## src/rtl/l2_flush_walker_pkg.sv

```systemverilog
// Shared types and helpers for the L2 flush walker: FSM state encoding,
// address width and writeback address construction.
package l2_flush_pkg;

    localparam int unsigned AddrW      = 32;
    localparam int unsigned SIndexDef  = 3;
    localparam int unsigned SWayDef    = 1;
    localparam int unsigned SOffsetDef = 5;
    localparam int unsigned STagDef    = 24;

    typedef enum logic [2:0] {
        StIdle  = 3'd0,
        StScan  = 3'd1,
        StWb    = 3'd2,
        StClear = 3'd3,
        StDone  = 3'd4
    } l2_flush_state_t;

    // Line address {tag, index, offset=0}; tag and index arrive zero-extended.
    function automatic logic [AddrW-1:0] make_wb_addr(
        input logic [AddrW-1:0] tag,
        input logic [AddrW-1:0] index,
        input int unsigned      s_index,
        input int unsigned      s_offset
    );
        return (tag << (s_index + s_offset)) | (index << s_offset);
    endfunction

endpackage

```

## src/rtl/l2_flush_walker_if.sv

```systemverilog
// Array-port and writeback bundle between the flush walker (master) and the
// L2 tag/valid/dirty arrays plus memory-side writeback path (slave).
interface l2_flush_walker_if
    import l2_flush_pkg::*;
#(
    parameter int unsigned SIndex = SIndexDef,
    parameter int unsigned SWay   = SWayDef,
    parameter int unsigned STag   = STagDef
) ();

    localparam int unsigned Ways = 2 ** SWay;

    logic [SIndex-1:0]    arr_index;
    logic [Ways-1:0]      valid_rd;
    logic [Ways-1:0]      dirty_rd;
    logic [Ways*STag-1:0] tag_rd;
    logic [Ways-1:0]      dirty_load;
    logic [Ways-1:0]      valid_load;
    logic                 wb_valid;
    logic                 wb_ready;
    logic [AddrW-1:0]     wb_addr;
    logic [SWay-1:0]      wb_way;

    modport master (
        output arr_index,
        input  valid_rd,
        input  dirty_rd,
        input  tag_rd,
        output dirty_load,
        output valid_load,
        output wb_valid,
        input  wb_ready,
        output wb_addr,
        output wb_way
    );

    modport slave (
        input  arr_index,
        output valid_rd,
        output dirty_rd,
        output tag_rd,
        input  dirty_load,
        input  valid_load,
        input  wb_valid,
        output wb_ready,
        input  wb_addr,
        input  wb_way
    );

endinterface

```

## src/rtl/l2_flush_walker_cursor.sv

```systemverilog
// Set/way cursor for the flush walk: way increments first, index on way wrap.
module l2_flush_cursor #(
    parameter int unsigned SIndex = 3,
    parameter int unsigned SWay   = 1
) (
    input  logic              clk,
    input  logic              rst_n,
    input  logic              clear_i,
    input  logic              advance_i,
    output logic [SIndex-1:0] index_o,
    output logic [SWay-1:0]   way_o,
    output logic              last_o
);

    logic [SIndex-1:0] index_q, index_d;
    logic [SWay-1:0]   way_q, way_d;

    always_comb begin
        index_d = index_q;
        way_d   = way_q;
        if (clear_i) begin
            index_d = '0;
            way_d   = '0;
        end else if (advance_i) begin
            // Way wraps to zero naturally; carry into the index on wrap.
            way_d = way_q + SWay'(1);
            if (&way_q) begin
                index_d = index_q + SIndex'(1);
            end
        end
    end

    always_ff @(posedge clk or negedge rst_n) begin
        if (!rst_n) begin
            index_q <= '0;
            way_q   <= '0;
        end else begin
            index_q <= index_d;
            way_q   <= way_d;
        end
    end

    assign index_o = index_q;
    assign way_o   = way_q;
    assign last_o  = (&index_q) & (&way_q);

endmodule

```

## src/rtl/l2_flush_walker.sv

```systemverilog
// L2 flush engine: walks every set/way, writes back valid+dirty lines and
// clears their dirty bits. Define L2_FLUSH_INVAL_EN to also invalidate lines.
module l2_flush_walker
    import l2_flush_pkg::*;
#(
    parameter int unsigned SIndex  = SIndexDef,
    parameter int unsigned SWay    = SWayDef,
    parameter int unsigned SOffset = SOffsetDef,
    parameter int unsigned STag    = STagDef
) (
    input  logic                  clk,
    input  logic                  rst_n,
    input  logic                  flush_req,
    output logic                  busy,
    output logic                  done,
    l2_flush_walker_if.master     bus
);

    localparam int unsigned Ways = 2 ** SWay;

    l2_flush_state_t   state_q, state_d;
    logic [AddrW-1:0]  wb_addr_q, wb_addr_d;
    logic [SWay-1:0]   wb_way_q, wb_way_d;

    logic [SIndex-1:0] cur_index;
    logic [SWay-1:0]   cur_way;
    logic              cur_last;
    logic              cur_clear;
    logic              cur_advance;

    logic              hit;
    logic [STag-1:0]   cur_tag;
    logic [Ways-1:0]   way_oh;
    int unsigned       tag_lsb;

    l2_flush_cursor #(
        .SIndex (SIndex),
        .SWay   (SWay)
    ) u_cursor (
        .clk       (clk),
        .rst_n     (rst_n),
        .clear_i   (cur_clear),
        .advance_i (cur_advance),
        .index_o   (cur_index),
        .way_o     (cur_way),
        .last_o    (cur_last)
    );

    always_comb begin
        tag_lsb         = 32'(cur_way) * STag;
        cur_tag         = bus.tag_rd[tag_lsb +: STag];
        hit             = bus.valid_rd[cur_way] & bus.dirty_rd[cur_way];
        way_oh          = '0;
        way_oh[cur_way] = 1'b1;
    end

    always_comb begin
        state_d        = state_q;
        wb_addr_d      = wb_addr_q;
        wb_way_d       = wb_way_q;
        cur_clear      = 1'b0;
        cur_advance    = 1'b0;
        bus.dirty_load = '0;
        bus.valid_load = '0;
        bus.wb_valid   = 1'b0;
        done           = 1'b0;

        unique case (state_q)
            StIdle: begin
                cur_clear = 1'b1;
                if (flush_req) begin
                    state_d = StScan;
                end
            end
            StScan: begin
                if (hit) begin
                    // Capture the writeback now so it stays stable across the WB wait.
                    state_d   = StWb;
                    wb_addr_d = make_wb_addr(AddrW'(cur_tag), AddrW'(cur_index),
                                             SIndex, SOffset);
                    wb_way_d  = cur_way;
                end else begin
`ifdef L2_FLUSH_INVAL_EN
                    if (bus.valid_rd[cur_way]) begin
                        bus.valid_load = way_oh;
                    end
`endif
                    if (cur_last) begin
                        state_d = StDone;
                    end else begin
                        cur_advance = 1'b1;
                    end
                end
            end
            StWb: begin
                bus.wb_valid = 1'b1;
                if (bus.wb_ready) begin
                    state_d = StClear;
                end
            end
            StClear: begin
                bus.dirty_load = way_oh;
`ifdef L2_FLUSH_INVAL_EN
                bus.valid_load = way_oh;
`endif
                if (cur_last) begin
                    state_d = StDone;
                end else begin
                    cur_advance = 1'b1;
                    state_d     = StScan;
                end
            end
            StDone: begin
                done      = 1'b1;
                cur_clear = 1'b1;
                state_d   = StIdle;
            end
            default: begin
                state_d = StIdle;
            end
        endcase
    end

    always_ff @(posedge clk or negedge rst_n) begin
        if (!rst_n) begin
            state_q   <= StIdle;
            wb_addr_q <= '0;
            wb_way_q  <= '0;
        end else begin
            state_q   <= state_d;
            wb_addr_q <= wb_addr_d;
            wb_way_q  <= wb_way_d;
        end
    end

    assign busy          = (state_q != StIdle);
    assign bus.arr_index = cur_index;
    assign bus.wb_addr   = wb_addr_q;
    assign bus.wb_way    = wb_way_q;

endmodule
```

## src/flat_wrapper.sv

```systemverilog
// flat-port wrapper written by rule: the top's interface ports become plain ports
module l2_flush_walker_flat import l2_flush_pkg::*;
#(
    parameter int unsigned SIndex  = SIndexDef,
    parameter int unsigned SWay    = SWayDef,
    parameter int unsigned SOffset = SOffsetDef,
    parameter int unsigned STag    = STagDef
)
  (clk, rst_n, flush_req, busy, done, bus_arr_index, bus_valid_rd, bus_dirty_rd, bus_tag_rd, bus_dirty_load, bus_valid_load, bus_wb_valid, bus_wb_ready, bus_wb_addr, bus_wb_way);
  l2_flush_walker_if #(.SIndex(SIndex), .SWay(SWay), .STag(STag)) bus_i ();
  input  logic clk;
  input  logic rst_n;
  input  logic flush_req;
  output logic busy;
  output logic done;
  output wire logic [$bits(bus_i.arr_index)-1:0] bus_arr_index;
  input wire logic [$bits(bus_i.valid_rd)-1:0] bus_valid_rd;
  input wire logic [$bits(bus_i.dirty_rd)-1:0] bus_dirty_rd;
  input wire logic [$bits(bus_i.tag_rd)-1:0] bus_tag_rd;
  output wire logic [$bits(bus_i.dirty_load)-1:0] bus_dirty_load;
  output wire logic [$bits(bus_i.valid_load)-1:0] bus_valid_load;
  output wire logic [$bits(bus_i.wb_valid)-1:0] bus_wb_valid;
  input wire logic [$bits(bus_i.wb_ready)-1:0] bus_wb_ready;
  output wire logic [$bits(bus_i.wb_addr)-1:0] bus_wb_addr;
  output wire logic [$bits(bus_i.wb_way)-1:0] bus_wb_way;
  assign bus_arr_index = bus_i.arr_index;
  assign bus_i.valid_rd = bus_valid_rd;
  assign bus_i.dirty_rd = bus_dirty_rd;
  assign bus_i.tag_rd = bus_tag_rd;
  assign bus_dirty_load = bus_i.dirty_load;
  assign bus_valid_load = bus_i.valid_load;
  assign bus_wb_valid = bus_i.wb_valid;
  assign bus_i.wb_ready = bus_wb_ready;
  assign bus_wb_addr = bus_i.wb_addr;
  assign bus_wb_way = bus_i.wb_way;
  l2_flush_walker #(.SIndex(SIndex), .SWay(SWay), .SOffset(SOffset), .STag(STag)) u_core (.clk(clk), .rst_n(rst_n), .flush_req(flush_req), .busy(busy), .done(done), .bus(bus_i));
endmodule
```

## config.mk

```make
export PLATFORM = asap7
export DESIGN_NAME = l2_flush_walker_flat
export DESIGN_NICKNAME = d
export VERILOG_FILES = /design/src/rtl/l2_flush_walker_pkg.sv /design/src/rtl/l2_flush_walker_if.sv /design/src/rtl/l2_flush_walker_cursor.sv /design/src/rtl/l2_flush_walker.sv /design/src/flat_wrapper.sv
export SDC_FILE = /design/constraint.sdc
export NUM_CORES = 1
export LEC_CHECK = 0
export BUFFER_PORTS_ARGS = -buffer_cell BUFx2_ASAP7_75t_R
export CORE_ASPECT_RATIO = 0.7
export CORE_MARGIN = 1
export CORE_UTILIZATION = 50
export CORNER = BC
export CTS_CLUSTER_DIAMETER = 5
export DETAILED_ROUTE_END_ITERATION = 12
export HOLD_SLACK_MARGIN = 2.0
export PLACE_DENSITY = 0.91
export SYNTH_ARGS = -nofsm -noshare
export SYNTH_HDL_FRONTEND = slang
export SYNTH_HIERARCHICAL = 1
export SYNTH_MINIMUM_KEEP_SIZE = 0
export SYNTH_SLANG_ARGS = --single-unit
```

## constraint.sdc

```tcl
# times in ps, capacitances in fF
create_clock -name clk -period 395 [get_ports clk]
set_input_delay 39.5 -clock clk [delete_from_list [all_inputs] [get_ports clk]]
set_output_delay 39.5 -clock clk [all_outputs]
set_load 0.5 [all_outputs]
```

-- Word-level counts from Yosys, hierarchy flattened
Index checks and enable logic that the tools add are counted.
- $add $sub $neg: 2
- $mul: 1
- div/mod/pow operators: 0
- $lt $le $gt $ge: 2
- equal/unequal tests: 7
- shift-type cells: 1
- mux-type cells: 24
- bitwise operators: 3
- reductions and logical operators: 10
- operator list (cell ; count):
    variable part select 48 x 7 -> 24 bit ; 1
    bitwise OR 32 x 8 -> 32 bit ; 1
    two-way mux 3 bit ; 8
    two-way mux 1 bit ; 12
    case mux 3 bit (4 select lines) ; 1
    equality test 3 x 2 -> 1 bit (second input constant) ; 2
    AND reduction 3 bit ; 2
    != test 2 bit (second input constant) ; 2
    AND reduction 2 bit ; 2
    nonzero test 2 bit ; 2
    adder 3 x 1 -> 3 bit (second input constant) ; 1
    equality test 3 x 1 -> 1 bit (second input constant) ; 1
    equality test 3 bit (second input constant) ; 1
    logical NOT 3 bit ; 1
    multiplier 1 x 2 -> 3 bit (second input constant) ; 1
    != test 3 x 1 -> 1 bit (second input constant) ; 1
    nonzero test 3 bit ; 1
    bitwise AND 1 bit ; 2
    less-than comparator 1 x 2 -> 1 bit (second input constant) ; 1
    two-way mux 2 bit ; 1
    case mux 1 bit (2 select lines) ; 1
    OR reduction 2 bit ; 1
    adder 1 bit (second input constant) ; 1
    demux 1 bit (select 1 bit) ; 1
    2 further kinds ; 2
- register bits: 40
- latch bits: 0
- RAM bits: 0
- ROM bits: 0
- input bits: 56
- word-level logic and storage cells: 55
- memories kept: 0

-- Logic depth before layout (Yosys ltp)
Gate-level depths: netlist of the first run.
- depth after elaboration: 7
- gate-level depth with buffers: 10
- depth with buffers taken out: 8

-- By module
Netlist of the first run, hierarchy kept.
- modules (own cells, without submodules) (module ; instances ; cells an instance ; area each (sq um) ; seq. area each (sq um)):
    l2_flush_walker ; 1 ; 212 ; 26.725 ; 11.751
    l2_flush_cursor ; 1 ; 24 ; 3.106 ; 1.516

-- Worst setup path after synthesis of the first run
OpenSTA, ideal clock, no wires.
- path type: reg2reg
- start point: reg u_core.u_cursor.way_q (netlist: u_core/u_cursor/way_o)
- end point: reg u_core.u_cursor.index_q[2] (netlist: u_core/u_cursor/index_o[2])
- setup time: 14.7 ps
- arrival: 226.5 ps
- required time: 380.3 ps
- slack: 153.9 ps
- cell stages (with the launch flop): 10
- buffers on the path: 2
- cell sequence: DFFASRHQNx1 -> INVx1 -> BUFx6f -> AND2x2 -> AO32x2 -> BUFx6f -> NAND2x1 -> AND4x1 -> AND4x1 -> OA21x2
- longest elaborated chain between the ends: 7
- elaborated cells on any way between the ends: 12
- RTL lines (what ; RTL line ; RTL):
    from (decl) ; l2_flush_walker_cursor.sv:16 ; logic [SWay-1:0] way_q, way_d;
    from (signal assigned) ; l2_flush_walker_cursor.sv:39 ; way_q <= way_d;
    two-way mux 1 bit (not written as such) (2 in a row) ; l2_flush_walker.sv:52 ; hit = bus.valid_rd[cur_way] & bus.dirty_rd[cur_way];
    bitwise AND 1 bit ; l2_flush_walker.sv:52 ;
    two-way mux 1 bit ; l2_flush_walker.sv:76 ; if (hit) begin
    case mux 1 bit (2 select lines) * ; l2_flush_walker.sv:68 ; unique case (state_q)
    named net u_core.cur_advance ; l2_flush_walker.sv:29 ; logic cur_advance;
    nonzero test 2 bit (no line) * ; - ;
    AND reduction 2 bit (no line) * ; - ;
    to (signal assigned) ; l2_flush_walker_cursor.sv:38 ; index_q <= index_d;
    to (decl) ; l2_flush_walker_cursor.sv:15 ; logic [SIndex-1:0] index_q, index_d;
Mark *: on every way through the listed nets, which the timed path passes. The rest lies on a longest branch. The select of a mux whose other input is x is not followed.
A chain may end at the register's enable or synchronous reset.

-- Worst setup path in the final report of the first run
Ends and elaborated chain as after synthesis.

==> results of run 1 <==
==> registers in the layout, summed over array words and instances (netlist names) <==
signal and flops:
u_core/bus.wb_way 1, u_core/bus.wb_addr 27, u_core/state_q 3, u_core/u_cursor/way_o 1, u_core/u_cursor/index_o 3
==> critical path, cell delays in order (launching register included) <==
cell and delay, ps:
DFFASRHQNx1 55, INVx1 15, BUFx3 30, AND2x2 24, AO32x2 57, NAND2x1 23, AND4x1 37, AND4x1 25
OA21x2 16
==> routing by layer <==
metal,vias to the layer above,wire length (um)
M7,-,0
M6,0,0
M5,0,57
M4,61,98
M3,184,275
M2,1206,212
M1,943,-
==> cell type report <==
cell class              count  area (um^2)  area share, %
clock buffers               7        0.773           2.01
inverters                  41         1.81           4.70
multi-input cells         136         12.7           33.1
flip-flops and latches     35         13.3           34.5
well taps                  46         1.34           3.49
tie cells                  42         1.84           4.78
repair buffers             92         6.72           17.5
==> power by group through the flow <==
stage	combinational, uW	sequential (uW)	clock (uW)
after global routing	451	249	92.5
after floorplan	355	245	0
after global placement	425	249	0
after detailed placement	431	251	0
final	428	246	88.7
after CTS	432	246	88.4
==> metrics by stage <==
stage / util [%] / cells / total power, uW
2_1_floorplan: - / 275 / 600
6_report: 67.5 / 399 / 763
4_1_cts: 67.5 / 399 / 766
5_1_grt: 67.5 / 399 / 792
3_3_place_gp: 66.1 / 392 / 674
3_5_place_dp: 66.1 / 392 / 681
==> cell families (layout without fill, tap and decap cells) <==
kind of cell,after synthesis,after routing,synth area share [%]
XOR/XNOR,1,1,0.538
buffers and inverters,62,140,12.5
AO/OA/AOI/OAI,86,86,27.2
flip-flops,35,35,44.5
AND/OR/NAND/NOR,49,49,14.9
other,3,42,0.440
==> how the worst min path moves through the flow <==
stage,to,slack (ps),depth (start not counted)
floorplan,u_core/bus.wb_addr[10]$_DFFE_PN0P_,23,0
finish,u_core/bus.wb_addr[15]$_DFFE_PN0P_,14,1
global placement,u_core/bus.wb_way$_DFFE_PN0P_,42,1
detailed placement,u_core/bus.wb_way$_DFFE_PN0P_,42,1
CTS,u_core/bus.wb_addr[15]$_DFFE_PN0P_,18,1
global route,u_core/bus.wb_addr[15]$_DFFE_PN0P_,16,1
==> cells in the final DEF (no fill, tap or decap), types with 2 or more instances in the layout <==
cell and instances:
TIEHIx1 35, NOR2x1 2, TIELOx1 7, OA21x2 27, AND2x2 30, AO21x1 55, INVx1 40, NAND2x1 2
DFFASRHQNx1 35, AND3x1 6, BUFx2 96, AND4x1 5
==> metrics.csv, run 1 <==
metric;value;unit
clock network power share;11.6;%
Int Power;500;uW
Worst Hold Margin;14.5;ps
Overflow after GRT;0;
worst r2r path cells;8;
H-tree level count;2;
R2R Path End;u_core/u_cursor/index_o[2]$_DFFE_PN0P_;
1st-iter DRT viols;80;
via count;2394;
GRT M3 Usage;15.2;%
Sw Share;34.4;%
worst path required time;422;ps
fill count;353;
Die W;11.2;um
CTS tree;done;
Hold-fix buffers, CTS;0;
Worst slew margin;64.1;%
num rows;23;
crit path capture;u_core/u_cursor/index_o[2]$_DFFE_PN0P_;
crit path from;u_core/u_cursor/way_o$_DFFE_PN0P_;
Starting Density;52.3;%
P&R area growth vs syn;28.9;%
sequential area share after synthesis;44.5;%
Synth top area share;44.5;%
clock latency on the worst-skew pair;37;ps
worst flop-to-flop path startpoint;u_core/u_cursor/way_o$_DFFE_PN0P_;
register-to-register setup slack;96;ps
CP endpoint kind;register;
Hold Vio Cnt, Final;0;
outcome;completed;
cells after synthesis;236;
dpl ws;101;ps
DR vias/cell;6.00;
Post-Synthesis Cell Area;29.8;um^2
first-pass GRT wire length;1000;um
max frequency;3350;MHz
syn avg cell area;0.126;um^2
M4 usage;4.87;%
DP HPWL;503;um
Die Area;95.0;um^2
vias in the first global route;2279;
Netlist cell types;25;
Seq cells post-synth;35;
Post-synth top flop;DFFASRHQNx1;
DR pass1 iterations;3;
combinational share of power;56.1;%
final setup vio count;0;
Max IR drop VDD;7780;uV
core area;57.0;um^2
RSZ-0062 raised after global routing;no;
Post-CTS Resized;0;
Synth Warn #;34;
Synth top cells by count;55 x AO21x1, 40 x INVx1, 35 x DFFASRHQNx1;
fraction of layout cells with a size suffix above 1;45.9;%
Max Cap Violations;0;
routed len/inst;1.61;um
Worst-path clk slew;24;ps
CP arrival;326;ps
Worst Max-Slew Pin Slew;115;ps
Switch Pwr;263;uW
Total Routed Length;643;um
WS Path Type;reg -> reg;
n_diodes;0;
CTS max path bufs;2;
LEAKAGE;0.0187;uW
Antenna Nets Post-Route;0;
Final Slew Violations;0;
most numerous cell in the Yosys netlist;AO21x1;
hold crit path type;in -> async;
largest net degree at the start of global routing;36;
M2 Use GR;17.7;%
Power Dens Cells;19800;nW/um^2
placer congestion estimate;0.540;
finished layout cell area;38.5;um^2
CTS Sinks;35;
sequential power share;32.3;%
final worst slack;96.5;ps
die height;8.46;um
clk_skew;2.91;ps
Post-CTS Setup Inserts;0;
Placed Area;37.7;um^2
fin crit share;75.6;%
PortBufs;91;
busiest layer in global routing;M2;
clk root buf;BUFx2;
total negative slack;0;ps
IO Count;99;
startpoint types;register;
async set or reset register ratio after synthesis;100;%
min cycle time layout;299;ps
total CTS buffers;5;
Yosys top cell by area;DFFASRHQNx1;
Critical Path Fanout Max;31;
final net count;409;
post-route DRC violation count;0;
Synth area leaders;DFFASRHQNx1 44%, AO21x1 16%, OA21x2 9.2%, AND2x2 8.8%, INVx1 5.9%;
GRT Util Overall;8.42;%
Note: power is estimated with default switching activity, not from simulation.
==> run 2: changes to the inputs <==
Settings changed: CORE_UTILIZATION 50 to 49, PLACE_DENSITY 0.91 to 0.89.
Clock period 395 ps to 275 ps, I/O delays scaled along.
==> run 2 against run 1 <==
Via count down 0.88%. Core utilization shrank 0.48 points. Global-route usage up 0.081 points. Worst hold slack got worse by 13 ps. First-iteration DRC count decreased by 78%. Largest power group unchanged. Highest routed layer unchanged.
==> metrics.csv, run 2 (synthesis gave the netlist of run 1 again) <==
metric;value;unit;change
outcome;completed;;
Worst slew margin;63.3;%;-0.88 points
Max IR drop VDD;11800;uV;+51%
most frequent cells in the layout;96 x BUFx2, 55 x AO21x1, 40 x INVx1;;
Overflow after GRT;0;;unchanged
worst path required time;301;ps;-121 ps
Die Area;96.6;um^2;+1.6%
n_diodes;0;;unchanged
Worst Hold Margin;1.77;ps;-12.7 ps
final setup vio count;0;;unchanged
RSZ-0062 raised after global routing;no;;
Final Slew Violations;0;;unchanged
P&R area growth vs syn;29.5;%;
DR pass1 iterations;2;;-1
num rows;23;;unchanged
final net count;411;;+0.49%
LEAKAGE;0.0189;uW;+0.83%
Worst path max stage delay;55;ps;-2 ps
Top Family by Delay on Critical Path;simple AND/OR/NAND/NOR gates;;
Die W;11.3;um;+0.83%
DR vias/cell;5.92;;-1.4%
IO Count;99;;unchanged
Power Dens Cells;28400;nW/um^2;+43%
max frequency;3950;MHz;+18%
crit path cell chain;INVx1 -> AND2x2 -> AO32x2 -> NAND2x1 -> AND4x1 -> AND4x1 -> OA21x2;;
clk root buf;BUFx2;;
via count;2373;;-0.88%
post-route DRC violation count;0;;unchanged
clock latency on the worst-skew pair;37;ps;about the same
Placed Area;37.9;um^2;+0.46%
Total Routed Length;642;um;-0.16%
most common cell after layout, fill and taps aside;BUFx2;;
1st-iter DRT viols;18;;-78%
startpoint types;register;;
Antenna Nets Post-Route;0;;unchanged
CTS max path bufs;2;;unchanged
CP max-delay cell;DFFASRHQNx1;;
largest net degree at the start of global routing;36;;unchanged
vias in the first global route;2386;;+4.7%
GRT Util Overall;8.50;%;+0.081 points
Hold-fix buffers, CTS;0;;unchanged
PortBufs;91;;unchanged
Starting Density;51.7;%;-0.61 points
Post-CTS Setup Inserts;0;;unchanged
DP HPWL;513;um;+1.9%
CTS tree;done;;
core area;57.7;um^2;+1.2%
placer congestion estimate;0.554;;+2.6%
CP arrival;280;ps;-46 ps
clk_skew;3.35;ps;+0.439 ps
fin crit share;92.1;%;+17 points
total negative slack;0;ps;unchanged
Bufs and invs on worst path;1;;-1
H-tree level count;2;;unchanged
first-pass GRT wire length;1040;um;+3.2%
finished layout cell area;38.6;um^2;+0.45%
CTS Sinks;35;;unchanged
min cycle time layout;253;ps;-45.1 ps
total power;1100;uW;+44%
Hold Vio Cnt, Final;0;;unchanged
Largest register FFs;27;;unchanged
CP endpoint kind;register;;
hold crit path type;in -> async;;
most frequent CP cell;AND4x1;;
Worst-path clk slew;25;ps;about the same
Worst Max-Slew Pin Slew;118;ps;+2.81 ps
total CTS buffers;5;;unchanged
routed len/inst;1.60;um;-0.65%
WS Path Type;reg -> reg;;
Post-CTS Resized;0;;unchanged
Max Cap Violations;0;;unchanged
Critical Path Fanout Max;10;;-68%
die height;8.53;um;+0.78%
fraction of layout cells with a size suffix above 1;46.2;%;+0.30 points
-- run 2: cell types whose count changed in the layout (fill, tap and decap cells not counted) --
cell	change
BUFx3	+2
-- run 2: power by group --
part	internal (uW)	total, uW	switching, uW
registers	313	353	40.0
clock network	65.3	126	61.1
logic	344	618	274
-- run 2: per-layer routing --
metal	vias to the layer above	wire [um]	global-route usage (%)
M7	-	0	0
M4	52	99	4.79
M5	0	55	3.68
M6	0	0	0
M2	1198	207	17.1
M3	176	279	16.3
M1	947	-	-
-- run 2: final cells by class --
class / count / area (um^2)
timing repair buffer: 94 / 6.90
tie: 42 / 1.84
multi-input combinational: 136 / 12.7
tap: 46 / 1.34
clock buffer: 7 / 0.773
inverter: 41 / 1.81
sequential: 35 / 13.3
fill: 323 / 19.0
-- run 2: path summary, 6_finish.rpt --
kind,startpoint,slack [ps],cells past startpoint,to
max in group asynchronous,rst_n,242,1,u_core/bus.wb_addr[19]$_DFFE_PN0P_
setup / recovery,u_core/u_cursor/way_o$_DFFE_PN0P_,22,7,u_core/u_cursor/index_o[2]$_DFFE_PN0P_
setup reg to reg,u_core/u_cursor/way_o$_DFFE_PN0P_,22,7,u_core/u_cursor/index_o[2]$_DFFE_PN0P_
min in group clk,bus_tag_rd[13],13,3,u_core/bus.wb_addr[21]$_DFFE_PN0P_
hold reg to reg,u_core/bus.wb_way$_DFFE_PN0P_,42,1,u_core/bus.wb_way$_DFFE_PN0P_
hold / removal,rst_n,2,1,u_core/bus.wb_addr[21]$_DFFE_PN0P_
-- run 2: through the flow --
| step | utilization (%) | std cells | setup slack (ps) |
|---|---|---|---|
| after global placement | 65.6 | 394 | 28.5 |
| after CTS | 67.0 | 401 | 22.7 |
| final | 67.0 | 401 | 21.6 |
| after global routing | 67.0 | 401 | 14.3 |
| after floorplan | - | 275 | 33.9 |
| after detailed placement | 65.6 | 394 | 24.3 |
==> run 3: changes to the inputs <==
Settings changed: MAX_ROUTING_LAYER set to M5, PLACE_DENSITY 0.89 to 0.9.
==> run 3 against run 2 <==
Worst hold slack gained 1.9 ps. Largest power group unchanged. Worst setup slack lost 4.9 ps. Global-route usage grew 2.5 points. Via count grew 2.1%. First-iteration DRC count grew 72%. Sequential share of layout area shrank 0.22 points. Clock skew shrank 0.52 ps. Sequential power is essentially flat. Maximum frequency shrank 1.9%. Critical endpoint is now u_core/bus.wb_addr[15]$_DFFE_PN0P_. Clock-buffer cell count grew 1.
==> metrics.csv, run 3 (synthesis gave the netlist of run 1 again) <==
metric;value;unit;change
max frequency;3870;MHz;-1.9%
Antenna Nets Post-Route;0;;unchanged
PortBufs;91;;unchanged
DP HPWL;521;um;+1.5%
clk_skew;2.82;ps;-0.525 ps
Die W;11.3;um;unchanged
post-route DRC violation count;0;;unchanged
worst flop-to-flop path startpoint;u_core/u_cursor/way_o$_DFFE_PN0P_;;
Worst-path clk slew;23;ps;-2 ps
Final Non-Filler Cells;404;;+0.75%
Worst Max-Slew Pin Slew;124;ps;+6.42 ps
hold crit path type;in -> async;;
R2R Path End;u_core/bus.wb_addr[15]$_DFFE_PN0P_;;
final setup vio count;0;;unchanged
DR vias/cell;6.00;;+1.4%
IO Count;99;;unchanged
CP max-delay cell;DFFASRHQNx1;;
dpl cells;395;;+0.25%
vias in the first global route;2332;;-2.3%
outcome;completed;;
Largest register FFs;27;;unchanged
WS Path Type;reg -> reg;;
worst r2r path cells;6;;-1
Total Routed Length;662;um;+3.1%
most common cell after layout, fill and taps aside;BUFx2;;
H-tree level count;2;;unchanged
DR pass1 iterations;3;;+1
via count;2424;;+2.1%
Max Cap Violations;0;;unchanged
die height;8.53;um;unchanged
final net count;413;;+0.49%
fraction of layout cells with a size suffix above 1;46.6;%;+0.45 points
CP arrival;283;ps;+3 ps
crit path from;u_core/u_cursor/way_o$_DFFE_PN0P_;;
placer congestion estimate;0.607;;+9.7%
core area;57.7;um^2;unchanged
Die Area;96.6;um^2;unchanged
CTS Sinks;35;;unchanged
GRT Util Overall;11.0;%;+2.5 points
register-to-register setup slack;17;ps;-5 ps
Starting Density;51.7;%;unchanged
Hold Vio Cnt, Final;0;;unchanged
Worst Hold Margin;3.63;ps;+1.87 ps
routed len/inst;1.64;um;+2.3%
Power Dens Cells;28500;nW/um^2;+0.32%
CP endpoint kind;register;;
total CTS buffers;5;;unchanged
clock latency on the worst-skew pair;37;ps;about the same
most frequent cells in the layout;97 x BUFx2, 55 x AO21x1, 40 x INVx1;;
min cycle time layout;258;ps;+4.85 ps
largest net degree at the start of global routing;36;;unchanged
Final Slew Violations;0;;unchanged
CTS max path bufs;2;;unchanged
Worst path max stage delay;54;ps;about the same
total negative slack;0;ps;unchanged
crit path cell chain;INVx1 -> AND2x2 -> AO32x2 -> BUFx3 -> NAND2x2 -> OA21x2;;
worst path required time;300;ps;-2 ps
LEAKAGE;0.0191;uW;+1.0%
RSZ-0062 raised after global routing;no;;
n_diodes;0;;unchanged
CTS tree;done;;
first-pass GRT wire length;1030;um;-1.1%
P&R area growth vs syn;30.4;%;
Critical Path Fanout Max;31;;+21
clk root buf;BUFx2;;
Max IR drop VDD;11700;uV;-0.65%
Overflow after GRT;0;;unchanged
1st-iter DRT viols;31;;+13
fin crit share;93.9;%;+1.8 points
Worst slew margin;61.3;%;-2.0 points
fill count;348;;+7.7%
startpoint types;register;;
num rows;23;;unchanged
Final Util;67.4;%;+0.43 points
-- run 3: changes by cell type in the layout (fill, tap and decap cells not counted), sizes merged --
cell   before  now
BUF       101  103
NAND2       3    4
-- run 3: where the power goes --
group	switching, uW	internal [uW]
Clock	61.3	61.6
Sequential	40.2	313
Combinational	282	349
Total	384	724
-- run 3: through the flow --
step                setup slack (ps)  area (um^2)  power, uW
floorplan                       33.9         31.5        861
global placement                17.7         38.0        979
detailed placement              12.9         38.0        989
CTS                             8.42         38.7       1110
global route                    8.60         38.9       1150
finish                          16.8         38.9       1110
-- run 3: worst max-delay path by stage --
stage | end | slack (ps) | cells past startpoint
after CTS | u_core/bus.wb_addr[21]$_DFFE_PN0P_ | 8 | 6
after global placement | u_core/bus.wb_addr[15]$_DFFE_PN0P_ | 18 | 6
after global routing | u_core/bus.wb_addr[21]$_DFFE_PN0P_ | 9 | 6
after floorplan | u_core/u_cursor/index_o[2]$_DFFE_PN0P_ | 34 | 9
after detailed placement | u_core/bus.wb_addr[11]$_DFFE_PN0P_ | 13 | 6
final | u_core/bus.wb_addr[15]$_DFFE_PN0P_ | 17 | 6
-- run 3: per-layer routing --
layer / routed length [um] / up-vias / GRT usage [%]
M6: 0 / 0 / -
M5: 56 / 0 / 4.14
M7: 0 / - / -
M1: - / 953 / -
M4: 79 / 57 / 3.69
M2: 226 / 1228 / 17.4
M3: 299 / 186 / 16.6
-- run 3: area by class of cell --
cell class              instances  area [um^2]  share of cell area (%)
clock buffers                   8        0.787                    2.02
inverters                      41         1.81                    4.65
multi-input cells             137         12.9                    33.1
flip-flops and latches         35         13.3                    34.1
well taps                      46         1.34                    3.45
tie cells                      42         1.84                    4.72
repair buffers                 95         6.98                    18.0
-- run 3: critical path, delay by kind of cell, from the launching register on --
family                 cells  cell delay [ps]
AOI/OAI and AO/OA          2               52
DFF                        1               54
and+or+nand+nor            2               61
buffers and inverters      2               62
-- run 3: what timing repair did --
| action | in CTS | in global routing |
|---|---|---|
| hold buffers | 0 | 0 |
| setup buffers | 0 | 0 |
| resized for setup | 0 | 1 |
| endpoints found under the setup margin | 0 | 27 |
